The PDK used here is IHP SG13G2 with a modified .lib file: the timing, capacitance and power values were changed, while the .lef, .gds and wire RC files are unchanged. All results below are for the modified .lib, and differ from what the original PDK gives.

## src/rtl/dtack_gen.sv

```systemverilog
// DTACK generator for the 68000 bus glue logic.
// Adds per-device wait states for ROM and RAM selects and passes the DUART DTACK
// straight through to the CPU. Defining BERR_TIMEOUT_EN adds the as_n input, the
// berr output and a bus-error timeout counter.
module dtack_gen #(
  parameter int unsigned ROM_WAIT    = 3,
  parameter int unsigned RAM_WAIT    = 1,
  parameter int unsigned BERR_CYCLES = 64
) (
  input  logic clk,
  input  logic reset,
  input  logic ram_evn_cs,
  input  logic ram_odd_cs,
  input  logic rom_evn_cs,
  input  logic rom_odd_cs,
  input  logic duart_dtack,
`ifdef BERR_TIMEOUT_EN
  input  logic as_n,
  output logic berr,
`endif
  output logic dtack
);

  localparam logic [3:0] RomWait  = 4'(ROM_WAIT);
  localparam logic [3:0] RamWait  = 4'(RAM_WAIT);
  localparam logic [3:0] CntMax   = 4'hf;

  logic       rom_sel;
  logic       ram_sel;
  logic       mem_sel;
  logic [3:0] wait_n;
  logic [3:0] cnt_d, cnt_q;
  logic       mem_ack;

  // Decode the active-low selects; ROM wins when both are active.
  always_comb begin
    rom_sel = ~rom_evn_cs | ~rom_odd_cs;
    ram_sel = ~ram_evn_cs | ~ram_odd_cs;
    mem_sel = rom_sel | ram_sel;
    wait_n  = rom_sel ? RomWait : RamWait;
  end

  // Wait counter next state: clear between accesses, saturate instead of wrapping.
  always_comb begin
    cnt_d = cnt_q;
    if (!mem_sel) begin
      cnt_d = 4'd0;
    end else if (cnt_q != CntMax) begin
      cnt_d = cnt_q + 4'd1;
    end
  end

  // Wait counter register.
  always_ff @(posedge clk or posedge reset) begin
    if (reset) begin
      cnt_q <= 4'd0;
    end else begin
      cnt_q <= cnt_d;
    end
  end

  // Output is combinational on the selects so DTACK never stretches into the next
  // cycle; reset masks the memory path (a zero wait would otherwise ack) but not
  // the unregistered DUART path.
  always_comb begin
    mem_ack = mem_sel & (cnt_q >= wait_n) & ~reset;
    dtack   = ~(mem_ack | ~duart_dtack);
  end

`ifdef BERR_TIMEOUT_EN
  localparam logic [7:0] BerrCycles = 8'(BERR_CYCLES);

  logic [7:0] tmo_d, tmo_q;
  logic       tmo_hit;

  // Timeout counter next state: runs while a strobed cycle goes unacknowledged,
  // stops at the limit so berr holds until the strobe is released.
  always_comb begin
    tmo_d   = tmo_q;
    tmo_hit = (tmo_q == BerrCycles);
    if (as_n) begin
      tmo_d = 8'd0;
    end else if (dtack && !tmo_hit) begin
      tmo_d = tmo_q + 8'd1;
    end
  end

  // Timeout counter register.
  always_ff @(posedge clk or posedge reset) begin
    if (reset) begin
      tmo_q <= 8'd0;
    end else begin
      tmo_q <= tmo_d;
    end
  end

  // Bus error releases as soon as the strobe goes high.
  always_comb begin
    berr = ~(tmo_hit & ~as_n & ~reset);
  end
`endif

endmodule

```

## config.mk

```make
export PLATFORM = ihp-sg13g2
export DESIGN_NAME = dtack_gen
export DESIGN_NICKNAME = d
export VERILOG_FILES = /design/src/rtl/dtack_gen.sv
export SDC_FILE = /design/constraint.sdc
export NUM_CORES = 1
export LEC_CHECK = 0
export BUFFER_PORTS_ARGS = -buffer_cell sg13g2_buf_2
export CAP_MARGIN = 40
export CORE_AREA = 20 20 83 86
export CTS_BUF_LIST = sg13g2_buf_8
export DETAILED_ROUTE_END_ITERATION = 16
export DIE_AREA = 0 0 103 106
export GPL_TIMING_DRIVEN = 1
export HOLD_SLACK_MARGIN = 0.03
export LIB_FILES = /design/modified/sg13g2_stdcell_typ_1p20V_25C.lib
export PLACE_DENSITY = 0.36
export REMOVE_ABC_BUFFERS = 1
export SLEW_MARGIN = 25
export SYNTH_ARGS = -nofsm -noshare
export SYNTH_HDL_FRONTEND = slang
export SYNTH_SLANG_ARGS = --single-unit
```

## constraint.sdc

```tcl
create_clock -name clk -period 0.8 [get_ports clk]
set_input_delay 0.04 -clock clk [delete_from_list [all_inputs] [get_ports clk]]
set_output_delay 0.04 -clock clk [all_outputs]
set_load 0.05 [all_outputs]
```

## ihp-sg13g2_excerpts/config.mk

```make
# From ihp-sg13g2/config.mk (excerpt)
# The design's config.mk overrides what is set with ?=.
export DONT_USE_CELLS += \
sg13g2_lgcp_1 \
sg13g2_sighold \
sg13g2_slgcp_1 \
sg13g2_dfrbp_2
export CORE_MARGIN ?= 17.5
export PLACE_DENSITY ?= 0.65
export MIN_ROUTING_LAYER    ?= Metal2
export MAX_ROUTING_LAYER    ?= Metal5
```

## ihp-sg13g2_excerpts/tech.lef

```lef
# From ihp-sg13g2/lef/sg13g2_tech.lef (excerpt)
LAYER Metal2
  TYPE ROUTING ;
  DIRECTION VERTICAL ;
  PITCH 0.48 ;
  WIDTH 0.20 ;
END Metal2
LAYER Metal3
  TYPE ROUTING ;
  DIRECTION HORIZONTAL ;
  PITCH 0.42 ;
  WIDTH 0.20 ;
END Metal3
LAYER Metal4
  TYPE ROUTING ;
  DIRECTION VERTICAL ;
  PITCH 0.48 ;
  WIDTH 0.20 ;
END Metal4
LAYER Metal5
  TYPE ROUTING ;
  DIRECTION HORIZONTAL ;
  PITCH 0.42 ;
  WIDTH 0.20 ;
END Metal5
# From ihp-sg13g2/lef/sg13g2_stdcell.lef (excerpt)
SITE CoreSite
  CLASS CORE ;
  SIZE 0.48 BY 3.78 ;
END CoreSite
```

## ihp-sg13g2_excerpts/setRC.tcl

```tcl
# From ihp-sg13g2/setRC.tcl (excerpt)
# kohm/um and pF/um, for estimates until the routed wires are extracted.
set_layer_rc -layer Metal2 -resistance 2.53519E-03 -capacitance 1.69121E-04
set_layer_rc -layer Metal3 -resistance 1.54329E-03 -capacitance 1.82832E-04
set_layer_rc -layer Metal4 -resistance 6.31424E-04 -capacitance 1.66454E-04
set_layer_rc -layer Metal5 -resistance 6.84051E-04 -capacitance 8.57431E-05
set_wire_rc -signal -resistance 2.07259E-03 -capacitance 1.73072E-04
set_wire_rc -clock -resistance 2.48603E-03 -capacitance 1.44812E-04
```

## ihp-sg13g2_excerpts/modified/cells.lib

```liberty
/* modified .lib (not the original values) */
/* Excerpt of the modified library that the flow read. Cells: for some kinds of gate, the type with
   the most total area after synthesis of the first run. It also covers part of the worst setup path
   after layout of the first run. Some of that path's arcs have their delay table, with only the
   index points near the path's slews and loads. The other tables are samples, cut to their first
   index points. Other cells, attributes and tables are omitted. */
/* /design/modified/sg13g2_stdcell_typ_1p20V_25C.lib (modified) */
library (sg13g2_stdcell_typ_1p20V_25C) {
  delay_model : table_lookup;
  capacitive_load_unit (1,pf);
  leakage_power_unit : "1pW";
  time_unit : "1ns";
  voltage_unit : "1V";
  nom_voltage : 1.2;
  power_lut_template (POWER_7x7ds1) {
    variable_1 : input_transition_time;
    variable_2 : total_output_net_capacitance;
  }
  lu_table_template (TIMING_DELAY_7x7ds1) {
    variable_1 : input_net_transition;
    variable_2 : total_output_net_capacitance;
  }
  power_lut_template (passive_POWER_7x1ds1) {
    variable_1 : input_transition_time;
  }
  cell (sg13g2_a21oi_1) {
    area : 9.072;
    cell_leakage_power : 121.346;
    pin (Y) {
      direction : "output";
      function : "!((A1*A2)+B1)";
      timing () {
        related_pin : "A1";
        timing_sense : negative_unate;
        timing_type : combinational;
        cell_rise (TIMING_DELAY_7x7ds1) {
          index_1 ("0.0186, 0.0966, 0.174");
          index_2 ("0.001, 0.0234, 0.039");
          values ( \
            "0.032368, 0.123305, 0.185428", \
            "0.050127, 0.145702, 0.208117", \
            "0.0598483, 0.164532, 0.227741" \
          );
        }
      }
      internal_power () {
        related_pin : "B1";
        rise_power (POWER_7x7ds1) {
          index_1 ("0.0186, 0.0966");
          index_2 ("0.001, 0.0234");
          values ( \
            "0.00390246, 0.00468108", \
            "0.00379902, 0.00424802" \
          );
        }
      }
    }
    pin (A1) {
      direction : "input";
      capacitance : 0.00289336;
      rise_capacitance : 0.00286648;
      fall_capacitance : 0.00292024;
    }
    pin (A2) {
      direction : "input";
      capacitance : 0.00292751;
      rise_capacitance : 0.00297199;
      fall_capacitance : 0.00288303;
    }
    pin (B1) {
      direction : "input";
      capacitance : 0.00276316;
      rise_capacitance : 0.00283085;
      fall_capacitance : 0.00269548;
    }
  }
  cell (sg13g2_and4_2) {
    area : 16.3296;
    cell_leakage_power : 345.515;
    pin (X) {
      direction : "output";
      function : "(A*B*C*D)";
      timing () {
        related_pin : "A";
        timing_sense : positive_unate;
        timing_type : combinational;
        cell_rise (TIMING_DELAY_7x7ds1) {
          index_1 ("0.0186, 0.0966, 0.174");
          index_2 ("0.001, 0.0468, 0.078");
          values ( \
            "0.136579, 0.232106, 0.27745", \
            "0.167257, 0.262993, 0.308628", \
            "0.194418, 0.290889, 0.336564" \
          );
        }
      }
    }
    pin (A) {
      direction : "input";
      capacitance : 0.00225499;
      rise_capacitance : 0.0022467;
      fall_capacitance : 0.00226328;
    }
    pin (B) {
      direction : "input";
      capacitance : 0.00236795;
      rise_capacitance : 0.00240513;
      fall_capacitance : 0.00233078;
    }
    pin (C) {
      direction : "input";
      capacitance : 0.00236587;
      rise_capacitance : 0.00241185;
      fall_capacitance : 0.00231989;
    }
    pin (D) {
      direction : "input";
      capacitance : 0.00237224;
      rise_capacitance : 0.00242716;
      fall_capacitance : 0.00231733;
    }
  }
  cell (sg13g2_buf_4) {
    area : 14.5152;
    pin (X) {
      direction : "output";
      function : "A";
      timing () {
        related_pin : "A";
        timing_sense : positive_unate;
        timing_type : combinational;
        cell_rise (TIMING_DELAY_7x7ds1) {
          index_1 ("0.0186, 0.0966, 0.174");
          index_2 ("0.001, 0.0936");
          values ( \
            "0.07228, 0.149401", \
            "0.114813, 0.193141", \
            "0.14491, 0.225761" \
          );
        }
      }
    }
    pin (A) {
      direction : "input";
      capacitance : 0.00377619;
      rise_capacitance : 0.00393638;
      fall_capacitance : 0.00361601;
    }
  }
  cell (sg13g2_dfrbpq_1) {
    area : 48.9888;
    cell_leakage_power : 627.935;
    pin (Q) {
      direction : "output";
      function : "IQ";
      timing () {
        related_pin : "CLK";
        timing_sense : non_unate;
        timing_type : rising_edge;
        cell_fall (TIMING_DELAY_7x7ds1) {
          index_1 ("0.0186, 0.0966");
          index_2 ("0.001, 0.0234");
          values ( \
            "0.132685, 0.179841", \
            "0.165029, 0.212294" \
          );
        }
      }
    }
    pin (CLK) {
      direction : "input";
      capacitance : 0.00252041;
      rise_capacitance : 0.00270211;
      fall_capacitance : 0.00230842;
      internal_power () {
        rise_power (passive_POWER_7x1ds1) {
          index_1 ("0.0186, 0.0966, 0.174");
          values ( \
            "0.0175644, 0.0169502, 0.0169922" \
          );
        }
      }
    }
    pin (D) {
      direction : "input";
      capacitance : 0.00129185;
      rise_capacitance : 0.00128267;
      fall_capacitance : 0.00130105;
    }
    pin (RESET_B) {
      direction : "input";
      capacitance : 0.00462886;
      rise_capacitance : 0.0046379;
      fall_capacitance : 0.00462133;
    }
    ff (IQ,IQN) {
      clear : "RESET_B'";
      clocked_on : "CLK";
      next_state : "D";
    }
  }
  cell (sg13g2_inv_1) {
    area : 5.4432;
    cell_leakage_power : 58.593;
    pin (Y) {
      direction : "output";
      function : "!(A)";
      timing () {
        related_pin : "A";
        timing_sense : negative_unate;
        timing_type : combinational;
        cell_rise (TIMING_DELAY_7x7ds1) {
          index_1 ("0.0186, 0.0966");
          index_2 ("0.001, 0.0234, 0.039");
          values ( \
            "0.0207703, 0.0857459, 0.129418", \
            "0.0402317, 0.128653, 0.174065" \
          );
        }
      }
    }
    pin (A) {
      direction : "input";
      capacitance : 0.00286745;
      rise_capacitance : 0.0029192;
      fall_capacitance : 0.00281571;
    }
  }
  cell (sg13g2_nand3_1) {
    area : 9.072;
    cell_leakage_power : 111.597;
    pin (Y) {
      direction : "output";
      function : "!(A*B*C)";
      timing () {
        related_pin : "A";
        timing_sense : negative_unate;
        timing_type : combinational;
        cell_fall (TIMING_DELAY_7x7ds1) {
          index_1 ("0.0186, 0.0966, 0.174");
          index_2 ("0.001, 0.0234");
          values ( \
            "0.0509583, 0.209082", \
            "0.0805279, 0.251814", \
            "0.0993345, 0.292702" \
          );
        }
      }
      internal_power () {
        related_pin : "C";
        rise_power (POWER_7x7ds1) {
          index_1 ("0.0186, 0.0966");
          index_2 ("0.001, 0.0234, 0.039");
          values ( \
            "0.00416778, 0.0041889, 0.0041187", \
            "0.00379154, 0.00399983, 0.00398955" \
          );
        }
      }
    }
    pin (A) {
      direction : "input";
      capacitance : 0.00313895;
      rise_capacitance : 0.00317816;
      fall_capacitance : 0.00309974;
    }
    pin (B) {
      direction : "input";
      capacitance : 0.00328034;
      rise_capacitance : 0.00339525;
      fall_capacitance : 0.00316544;
    }
    pin (C) {
      direction : "input";
      capacitance : 0.0032473;
      rise_capacitance : 0.00337927;
      fall_capacitance : 0.00311532;
    }
  }
  cell (sg13g2_nor3_1) {
    area : 9.072;
    cell_leakage_power : 100.789;
    pin (Y) {
      direction : "output";
      function : "!(A+B+C)";
      timing () {
        related_pin : "A";
        timing_sense : negative_unate;
        timing_type : combinational;
        cell_rise (TIMING_DELAY_7x7ds1) {
          index_1 ("0.0186, 0.0966, 0.174");
          index_2 ("0.001, 0.0234, 0.039");
          values ( \
            "0.0759989, 0.272846, 0.408021", \
            "0.101317, 0.299954, 0.435552", \
            "0.116692, 0.321436, 0.457246" \
          );
        }
      }
    }
    pin (A) {
      direction : "input";
      capacitance : 0.00325186;
      rise_capacitance : 0.00320774;
      fall_capacitance : 0.00329597;
    }
    pin (B) {
      direction : "input";
      capacitance : 0.00326404;
      rise_capacitance : 0.00325366;
      fall_capacitance : 0.00327443;
    }
    pin (C) {
      direction : "input";
      capacitance : 0.00313066;
      rise_capacitance : 0.00321427;
      fall_capacitance : 0.00304705;
    }
  }
  cell (sg13g2_o21ai_1) {
    area : 9.072;
    cell_leakage_power : 169.698;
    pin (Y) {
      direction : "output";
      function : "!((A1+A2)*B1)";
      timing () {
        related_pin : "A1";
        timing_sense : negative_unate;
        timing_type : combinational;
        cell_rise (TIMING_DELAY_7x7ds1) {
          index_1 ("0.0186, 0.0966, 0.174");
          index_2 ("0.001, 0.0234");
          values ( \
            "0.0507995, 0.169957", \
            "0.0724647, 0.194584", \
            "0.0865518, 0.215661" \
          );
        }
      }
    }
    pin (A1) {
      direction : "input";
      capacitance : 0.00279839;
      rise_capacitance : 0.00287527;
      fall_capacitance : 0.0027215;
    }
    pin (A2) {
      direction : "input";
      capacitance : 0.0027727;
      rise_capacitance : 0.00292786;
      fall_capacitance : 0.00261754;
    }
    pin (B1) {
      direction : "input";
      capacitance : 0.00266399;
      rise_capacitance : 0.00273868;
      fall_capacitance : 0.0025893;
    }
  }
}
```

(results with the modified .lib)
* Cells and area after synthesis of the first run, for the excerpt's cell types
** Instances and area
- dfrbpq_1 :: number 4, area of all instances 196.0 um^2
- a21oi_1 :: number 6, area of all instances 54.4 um^2
- nand3_1 :: number 4, area of all instances 36.3 um^2
- nor3_1 :: number 3, area of all instances 27.2 um^2
- inv_1 :: number 4, area of all instances 21.8 um^2
- o21ai_1 :: number 2, area of all instances 18.1 um^2
- and4_2 :: number 1, area of all instances 16.3 um^2
- other types (2) :: number 2, area of all instances 14.5 um^2
- total :: number 26, area of all instances 384.7 um^2

* Cell delays on the worst setup path of the routed design of the first run
With extracted wires. A load is pins plus wire; the timer also models wire resistance, so a delay can differ from the table's value at that load.
** Launch
- Path kind :: register to output
- Clock arrival at the launching flip-flop :: 0.1198 ns
** Arc by arc
- dfrbpq_1 :: pins CLK -> Q, edges rise -> fall, wire delay to the input 0.0000 ns, slew at the input 0.0186 ns, load 0.0216 pF, arc delay 0.1759 ns
- inv_1 :: pins A -> Y, edges fall -> rise, wire delay to the input 0.0003 ns, slew at the input 0.0636 ns, load 0.0092 pF, arc delay 0.0608 ns
- nand3_1 :: pins A -> Y, edges rise -> fall, wire delay to the input 0.0001 ns, slew at the input 0.0523 ns, load 0.0034 pF, arc delay 0.0813 ns
- o21ai_1 :: pins A1 -> Y, edges fall -> rise, wire delay to the input 0.0000 ns, slew at the input 0.0665 ns, load 0.0054 pF, arc delay 0.0878 ns
- buf_4 :: pins A -> X, edges rise -> rise, wire delay to the input 0.0000 ns, slew at the input 0.0683 ns, load 0.0524 pF, arc delay 0.1422 ns
** End of the path
- Arrival :: 0.6689 ns
- Data required time :: 0.7600 ns
- Slack :: 0.0911 ns

(results with the modified .lib)
==> flow_summary_export.csv, run 1 <==
group,metric,value,unit
status,outcome,"finished clean",
sta,min_period,0.709,ns
floorplan,taps,0,
global_routing,grt_first_pass_wirelength,1300,um
global_routing,first_global_vias,211,
global_routing,groute.usage.overall,1.29,%
cts,cts.htree.levels,1,
routing,metal3WireLength,496,um
routing,highest-signal-layer,"Metal4",
floorplan,placeableCoreArea,0.00377,mm2
placement,pre_cts_slack,0.197,ns
setup_path,worst-r2r-setup-slack,0.23,ns
setup_path,cpPeakStageDelay,0.18,ns
placement,gp_congestion,0.527,
routing,drt-initial-drc-count,9,
final_layout,top_register,"cnt_q",
synth,synth.yosys.warnings,1,
sta,tightest_slew,0.116,ns
setup_path,setup.worst_path.start_class,"register",
final_layout,largest_register_ff_count,4,
routing,detail_route.wirelength,823,um
sta,timing.clock.skew,0.000414,ns
cts,clock_latency,0.12,ns
cts,clock-sinks,4,
cts,post-cts-setup-buffer-count,0,
setup_path,critical-path-slowest-cell,"sg13g2_dfrbpq_1",
final_layout,antenna_cells_inserted,0,
cts,cts_tree,"built",
synth,netlist.top_cell.by_area,"sg13g2_dfrbpq_1",
synth,ys_seq_elements,4,
final_layout,areaGrowthSynthToFinish,36.3,%
setup_path,crit_fanout,5,
sta,setup_slack,0.0911,ns
global_routing,number_of_antenna_violations_at_the_first_check_in_global_routing,0,
synth,seq_area_frac_synth,50.9,%
sta,finalSetupViolCount,0,
sta,final_max_slew_viol_count,0,
job,timing.max_cap.violations,0,
floorplan,die_h,106,um
cts,ctsHoldBuffers,0,
final_layout,most-common-layout-cells,"sg13g2_a21oi_1, sg13g2_buf_2, sg13g2_inv_1, sg13g2_nand3_1, sg13g2_dfrbpq_1",
sta,fanout_violations,0,
floorplan,row_count,16,
floorplan,floorplan.die.width,103,um
setup_path,worst_setup_path_end_kind,"primary output",
sta,min_period_over_period,88.6,%
synth,syn-instance-count,26,
setup_path,worst_ep_required_time,0.76,ns
sta,finalHoldWorstSlack,0.171,ns
routing,post-route-drc-count,0,
cts,numCtsBuffers,3,
global_routing,grt_overflow,0,
floorplan,die_area,0.0109,mm2
setup_path,cp.arrival,0.67,ns
routing,drt-vias-per-instance,6.03,
sta,rsz0062_at_grt,"false",
setup_path,timing_worst_setup_path_type,"reg -> out",
cts,cts.repair.resized,0,
routing,vias,217,
sta,slew-limit-headroom,95.4,%
routing,drt.antenna.violating_nets,0,
setup_path,critical_path.cell_chain,"inv_1 -> nand3_1 -> o21ai_1 -> buf_4",
final_layout,reg_top3,"cnt_q: 4 flops",
sta,timing.final.hold_violations,0,
synth,synthTopCellsByArea,"sg13g2_dfrbpq_1, sg13g2_a21oi_1, sg13g2_nand3_1",
routing,drt-wirelength-per-cell,22.9,um
power_and_ir_drop,power.ir.vdd_worst,3.00,mV
floorplan,start_util,10.2,%
power_and_ir_drop,pwr_density_cell,2720,mW/mm2
floorplan,ioPinCount,8,
placement,dpl.hpwl,622,um
synth,synthesis.area,385,um2
cts,max_root_sink_buffers,2,
cts,clkSlewWorstSetupHoldPaths,0.02,ns
power_and_ir_drop,lkg_pwr,274,nW
global_routing,largest_net_degree_at_the_start_of_global_routing,8,
final_layout,share_of_post_route_cells_with_drive_strength_above_1,30.6,%
synth,synth_top_cell_area_share,50.9,%
cts,root_buffer_selected_by_cts,"sg13g2_buf_8",
worst_hold_path,hold_path.class,"in -> reg",
sta,timing.setup.tns,0,ns
routing,routed-wl-metal4,6,um
synth,synth.avg_cell_area,14.8,um2
final_layout,finish.net_count,45,
routing,dr.pass1.iters,4,
routing,wl_on_metal2,320,um
placement,portBuffers,7,
synth,yosysUniqueCellTypes,9,
sta,max_clock_freq,1410,MHz
## routing by layer
| layer | up-vias | GRT usage [%] |
|---|---|---|
| Metal2 | 99 | 2.48 |
| Metal1 | 116 | - |
| Metal4 | 0 | 0 |
| Metal3 | 2 | 2.63 |
| Metal5 | - | 0 |
## synthesized netlist by cell type
library cell	instances
sg13g2_a21oi_1	6
sg13g2_and4_2	1
sg13g2_dfrbpq_1	4
sg13g2_inv_1	4
sg13g2_nand2_1	1
sg13g2_nand3_1	4
sg13g2_nor2_1	1
sg13g2_nor3_1	3
sg13g2_o21ai_1	2
## where the power goes
part	switching [W]	total, W	internal (W)
Sequential	0.0000731	0.000677	0.000604
Clock	0.0000737	0.000551	0.000477
Combinational	0.0000740	0.000197	0.000123
Total	0.000221	0.00142	0.00120
## final cells by class
| class | instances | area [um2] |
|---|---|---|
| flip-flops and latches | 4 | 196 |
| fillers | 286 | 3250 |
| multi-input cells | 18 | 167 |
| clock buffers | 3 | 70.8 |
| repair buffers | 7 | 68.9 |
| inverters | 4 | 21.8 |
## kinds of logic (layout without fill, tap and decap cells)
kind of cell / Yosys count / count (layout) / synth area share [%]
AOI/OAI and AO/OA: 8 / 8 / 18.9
and+or+nand+nor: 10 / 10 / 24.5
DFF: 4 / 4 / 50.9
buffers and inverters: 4 / 14 / 5.66
## stage by stage
stage / instances / total power, W / util (%) / cell area, um2
CTS: 36 / 0.00143 / 13.8 / 519
floorplan: 26 / 0.000816 / - / 385
finish: 36 / 0.00142 / 13.9 / 524
global route: 36 / 0.00148 / 13.9 / 524
detailed placement: 33 / 0.000875 / 11.9 / 448
global placement: 33 / 0.000877 / 11.9 / 448
## worst max-delay path, delay by kind of cell (launching register included)
family | cells | cell delay [ns]
buffers and inverters | 2 | 0.20
flip-flops | 1 | 0.18
AO/OA/AOI/OAI | 1 | 0.09
AND/OR/NAND/NOR | 1 | 0.08
## final timing paths
path                                  to  cells past startpoint  startpoint
max in group asynchronous       cnt_q[2]                      2       reset
worst max register to register  cnt_q[2]                      3    cnt_q[0]
worst min-delay path            cnt_q[0]                      3  ram_evn_cs
worst min register to register  cnt_q[2]                      2    cnt_q[2]
worst max-delay path               dtack                      4    cnt_q[2]
min in group asynchronous       cnt_q[0]                      2       reset
Power figures use the tool's default switching activity.
==> run 2, diff against run 1 <==
==> constraint.sdc (replaced) <==
create_clock -name clk -period 0.85 [get_ports clk]
set_input_delay 0.085 -clock clk [delete_from_list [all_inputs] [get_ports clk]]
set_output_delay 0.085 -clock clk [all_outputs]
set_load 0.05 [all_outputs]
(results with the modified .lib)
==> flow_summary_export.csv, run 2 (synthesis results as in run 1) <==
group,metric,value,unit
cts,clock-sinks,4,
cts,clock_latency,0.12,ns
power_and_ir_drop,comb_power_share,13.7,%
routing,vias,211,
final_layout,final.fill_count,288,
sta,final_max_slew_viol_count,0,
setup_path,worstReg2RegStart,"cnt_q[0]",
placement,gp_congestion,0.528,
power_and_ir_drop,p_int,0.00113,W
sta,slew-limit-headroom,95.4,%
final_layout,most-common-layout-cells,"sg13g2_buf_2, sg13g2_a21oi_1, sg13g2_inv_1, sg13g2_nand3_1, sg13g2_dfrbpq_1",
power_and_ir_drop,lkg_pwr,275,nW
final_layout,share_of_post_route_cells_with_drive_strength_above_1,30.6,%
setup_path,worst_setup_path_end_kind,"primary output",
cts,cts_tree,"built",
cts,post-cts-setup-buffer-count,0,
floorplan,ioPinCount,8,
floorplan,start_util,10.2,%
cts,cts.htree.levels,1,
final_layout,layout.cells.non_filler,36,
final_layout,reg_top3,"cnt_q: 4 flops",
cts,clkSlewWorstSetupHoldPaths,0.02,ns
final_layout,antenna_cells_inserted,0,
placement,portBuffers,7,
floorplan,row_count,16,
setup_path,timing_worst_setup_path_type,"reg -> out",
sta,rsz0062_at_grt,"false",
sta,tightest_slew,0.116,ns
cts,root_buffer_selected_by_cts,"sg13g2_buf_8",
power_and_ir_drop,sequentialPowerShare,47.6,%
floorplan,placeableCoreArea,0.00377,mm2
global_routing,number_of_antenna_violations_at_the_first_check_in_global_routing,0,
global_routing,grt_overflow,0,
routing,drt.antenna.violating_nets,0,
cts,max_root_sink_buffers,2,
final_layout,areaGrowthSynthToFinish,34.9,%
power_and_ir_drop,power.switching,0.000207,W
cts,cts.repair.resized,0,
final_layout,postLayoutCellArea,519,um2
sta,fanout_violations,0,
final_layout,multiInputGateArea,167,um2
setup_path,crit_fanout,7,
setup_path,worst-r2r-setup-slack,0.27,ns
routing,drt-initial-drc-count,27,
placement,postPlaceCellArea,448,um2
placement,pre_cts_slack,0.168,ns
routing,drt-vias-per-instance,5.86,
floorplan,floorplan.die.width,103,um
final_layout,layout_commonest_cell,"sg13g2_buf_2",
routing,drt-wirelength-per-cell,22.0,um
sta,timing.setup.tns,0,ns
setup_path,worst_ep_required_time,0.76,ns
setup_path,start_point_of_the_critical_path,"cnt_q[0]",
status,outcome,"finished clean",
placement,dp_cells,33,
routing,post-route-drc-count,0,
sta,setup_slack,0.0793,ns
job,timing.max_cap.violations,0,
sta,min_period,0.771,ns
worst_hold_path,hold_path.class,"in -> reg",
global_routing,first_global_vias,222,
power_and_ir_drop,report.power.total,0.00134,W
global_routing,groute.usage.overall,1.18,%
floorplan,die_area,0.0109,mm2
sta,min_period_over_period,90.7,%
final_layout,register_area,196,um2
routing,detail_route.wirelength,792,um
sta,timing.clock.skew,0.0000463,ns
power_and_ir_drop,power.ir.vdd_worst,3.44,mV
power_and_ir_drop,p_sw_share,15.5,%
power_and_ir_drop,pwr_density_cell,2580,mW/mm2
setup_path,cp.arrival,0.69,ns
final_layout,top_register,"cnt_q",
sta,max_clock_freq,1300,MHz
cts,numCtsBuffers,3,
power_and_ir_drop,clockPowerShare,38.7,%
cts,ctsHoldBuffers,0,
sta,timing.final.hold_violations,0,
setup_path,setup.worst_path.start_class,"register",
global_routing,largest_net_degree_at_the_start_of_global_routing,8,
worst_hold_path,beginning_of_the_worst_hold_path,"ram_evn_cs",
floorplan,taps,0,
final_layout,finish.net_count,45,
final_layout,largest_register_ff_count,4,
sta,finalSetupViolCount,0,
global_routing,grt_first_pass_wirelength,1200,um
routing,dr.pass1.iters,2,
floorplan,die_h,106,um
## run 2: routing by layer
metal	part of all wire [%]	vias up	wire [um]	track usage, %
Metal2	40	95	319	2.30
Metal5	0	-	0	0
Metal1	-	116	-	-
Metal3	60	0	472	2.37
Metal4	0	0	0	0
## run 2: layout make-up
cell class	count	area share, %
inverters	4	4.20
repair buffers	7	12.2
multi-input cells	18	32.2
clock buffers	3	13.6
flip-flops and latches	4	37.8
## run 2: stage by stage
stage          hold slack, ns  util [%]
3_5_place_dp            0.270      11.9
6_report                0.214      13.8
4_1_cts                 0.211      13.8
3_3_place_gp            0.277      11.9
5_1_grt                 0.226      13.8
2_1_floorplan           0.244         -
## run 2: worst paths after layout
check / end / depth (start not counted)
max in group asynchronous: cnt_q[2] / 2
min: cnt_q[3] / 3
max: dtack / 4
max reg2reg: cnt_q[2] / 3
min reg2reg: cnt_q[2] / 2
min in group asynchronous: cnt_q[3] / 2
## run 2: critical path, stage by stage, from the launching register on
cell and delay (ns):
sg13g2_dfrbpq_1 0.21, sg13g2_nand3_1 0.10, sg13g2_a21oi_1 0.07, sg13g2_o21ai_1 0.05, sg13g2_buf_2 0.14
## run 2: power by group through the flow
stage	logic, W	clock network (W)	registers [W]
final	0.000183	0.000518	0.000636
after global routing	0.000206	0.000540	0.000643
after CTS	0.000184	0.000524	0.000636
after detailed placement	0.000184	0	0.000637
after global placement	0.000189	0	0.000642
after floorplan	0.000149	0	0.000619
==> run 3, diff against run 2 <==
==> constraint.sdc (replaced) <==
create_clock -name clk -period 0.8 [get_ports clk]
set_input_delay 0.08 -clock clk [delete_from_list [all_inputs] [get_ports clk]]
set_output_delay 0.08 -clock clk [all_outputs]
set_load 0.05 [all_outputs]
(results with the modified .lib)
==> flow_summary_export.csv, run 3 (synthesis results as in run 1) <==
group,metric,value,unit
setup_path,setup.worst_path.start_class,"register",
job,timing.max_cap.violations,0,
routing,metal3WireLength,471,um
final_layout,reg_top3,"cnt_q: 4 flops",
sta,max_clock_freq,1340,MHz
worst_hold_path,hold_path.class,"in -> reg",
routing,drt.antenna.violating_nets,0,
global_routing,first_global_vias,222,
sta,final_max_slew_viol_count,0,
sta,finalSetupViolCount,0,
sta,fanout_violations,0,
final_layout,finish.net_count,45,
routing,vias,211,
placement,pre_cts_slack,0.128,ns
power_and_ir_drop,power.ir.vdd_worst,4.36,mV
global_routing,grt_overflow,0,
routing,post-route-drc-count,0,
cts,clock_latency,0.12,ns
cts,cts.htree.levels,1,
routing,wl_on_metal2,320,um
routing,detail_route.wirelength,791,um
sta,min_period_over_period,93.3,%
cts,clock-sinks,4,
global_routing,grt_first_pass_wirelength,1200,um
floorplan,floorplan.die.width,103,um
routing,drt-wirelength-per-cell,22.0,um
sta,timing.clock.skew,0.0000463,ns
placement,portBuffers,7,
final_layout,areaGrowthSynthToFinish,36.3,%
final_layout,share_of_post_route_cells_with_drive_strength_above_1,30.6,%
routing,dr.pass1.iters,2,
floorplan,placeableCoreArea,0.00377,mm2
global_routing,number_of_antenna_violations_at_the_first_check_in_global_routing,0,
floorplan,start_util,10.2,%
floorplan,ioPinCount,8,
final_layout,antenna_cells_inserted,0,
floorplan,die_h,106,um
sta,tightest_slew,0.112,ns
setup_path,cp.arrival,0.67,ns
sta,slew-limit-headroom,95.5,%
sta,timing.setup.tns,0,ns
sta,min_period,0.746,ns
cts,numCtsBuffers,3,
cts,clkSlewWorstSetupHoldPaths,0.02,ns
setup_path,crit_fanout,5,
routing,drt-initial-drc-count,27,
floorplan,row_count,16,
final_layout,most-common-layout-cells,"sg13g2_a21oi_1, sg13g2_buf_2, sg13g2_inv_1, sg13g2_nand3_1, sg13g2_dfrbpq_1",
cts,root_buffer_selected_by_cts,"sg13g2_buf_8",
floorplan,taps,0,
sta,timing.final.hold_violations,0,
cts,max_root_sink_buffers,2,
cts,cts_tree,"built",
placement,gp_congestion,0.528,
global_routing,largest_net_degree_at_the_start_of_global_routing,8,
setup_path,timing_worst_setup_path_type,"reg -> out",
routing,drt-vias-per-instance,5.86,
routing,routed-wl-metal4,0,um
status,outcome,"finished clean",
power_and_ir_drop,lkg_pwr,275,nW
power_and_ir_drop,pwr_density_cell,2720,mW/mm2
floorplan,die_area,0.0109,mm2
setup_path,worst_ep_required_time,0.72,ns
final_layout,utilization,13.9,%
sta,setup_slack,0.0536,ns
sta,rsz0062_at_grt,"false",
final_layout,largest_register_ff_count,4,
global_routing,groute.usage.overall,1.18,%
final_layout,top_register,"cnt_q",
setup_path,worst_setup_path_end_kind,"primary output",
[run 3: changes by cell type in the layout (fill, tap and decap cells not counted)]
cell	before	now
sg13g2_buf_4	0	1
sg13g2_buf_2	7	6
[run 3: worst max-delay path, stage by stage (launching register included)]
cell             delay [ns]
sg13g2_dfrbpq_1        0.17
sg13g2_inv_1           0.06
sg13g2_nand3_1         0.08
sg13g2_o21ai_1         0.09
sg13g2_buf_4           0.14
[run 3: power by group]
group	internal [W]	switching (W)
sequential	0.000603	0.0000723
combinational	0.000123	0.0000746
clock	0.000477	0.0000731
total	0.00120	0.000220
[run 3: path summary, 6_finish.rpt]
check	slack (ns)	startpoint	cells after the start	endpoint
max reg2reg	0.22	cnt_q[0]	3	cnt_q[2]
max	0.05	cnt_q[2]	4	dtack
max in group asynchronous	0.55	reset	2	cnt_q[2]
min in group asynchronous	0.23	reset	2	cnt_q[3]
min	0.21	ram_evn_cs	3	cnt_q[3]
min reg2reg	0.27	cnt_q[2]	2	cnt_q[2]
[run 3: per-layer routing]
metal	vias to the layer above	global-route usage (%)	part of all wire, %
Metal1	116	-	-
Metal3	0	2.37	60
Metal2	95	2.30	40
Metal4	0	0	0
Metal5	-	0	0
[run 3: area by class of cell]
| class | instances | area (um2) |
|---|---|---|
| inverters | 4 | 21.8 |
| repair buffers | 7 | 68.9 |
| clock buffers | 3 | 70.8 |
| multi-input cells | 18 | 167 |
| fillers | 287 | 3250 |
| flip-flops and latches | 4 | 196 |
[run 3: metrics by stage]
step	power (W)	hold slack, ns	cell area [um2]	instances
after CTS	0.00143	0.206	519	36
after global routing	0.00148	0.221	524	36
after floorplan	0.000816	0.239	385	26
after global placement	0.000883	0.277	448	33
after detailed placement	0.000872	0.270	448	33
final	0.00142	0.209	524	36
[run 3: what timing repair did]
action                                  in CTS  in global routing
hold buffers                                 0                  0
endpoints found under the setup margin       0                  1
resized for setup                            0                  1
setup buffers                                0                  0
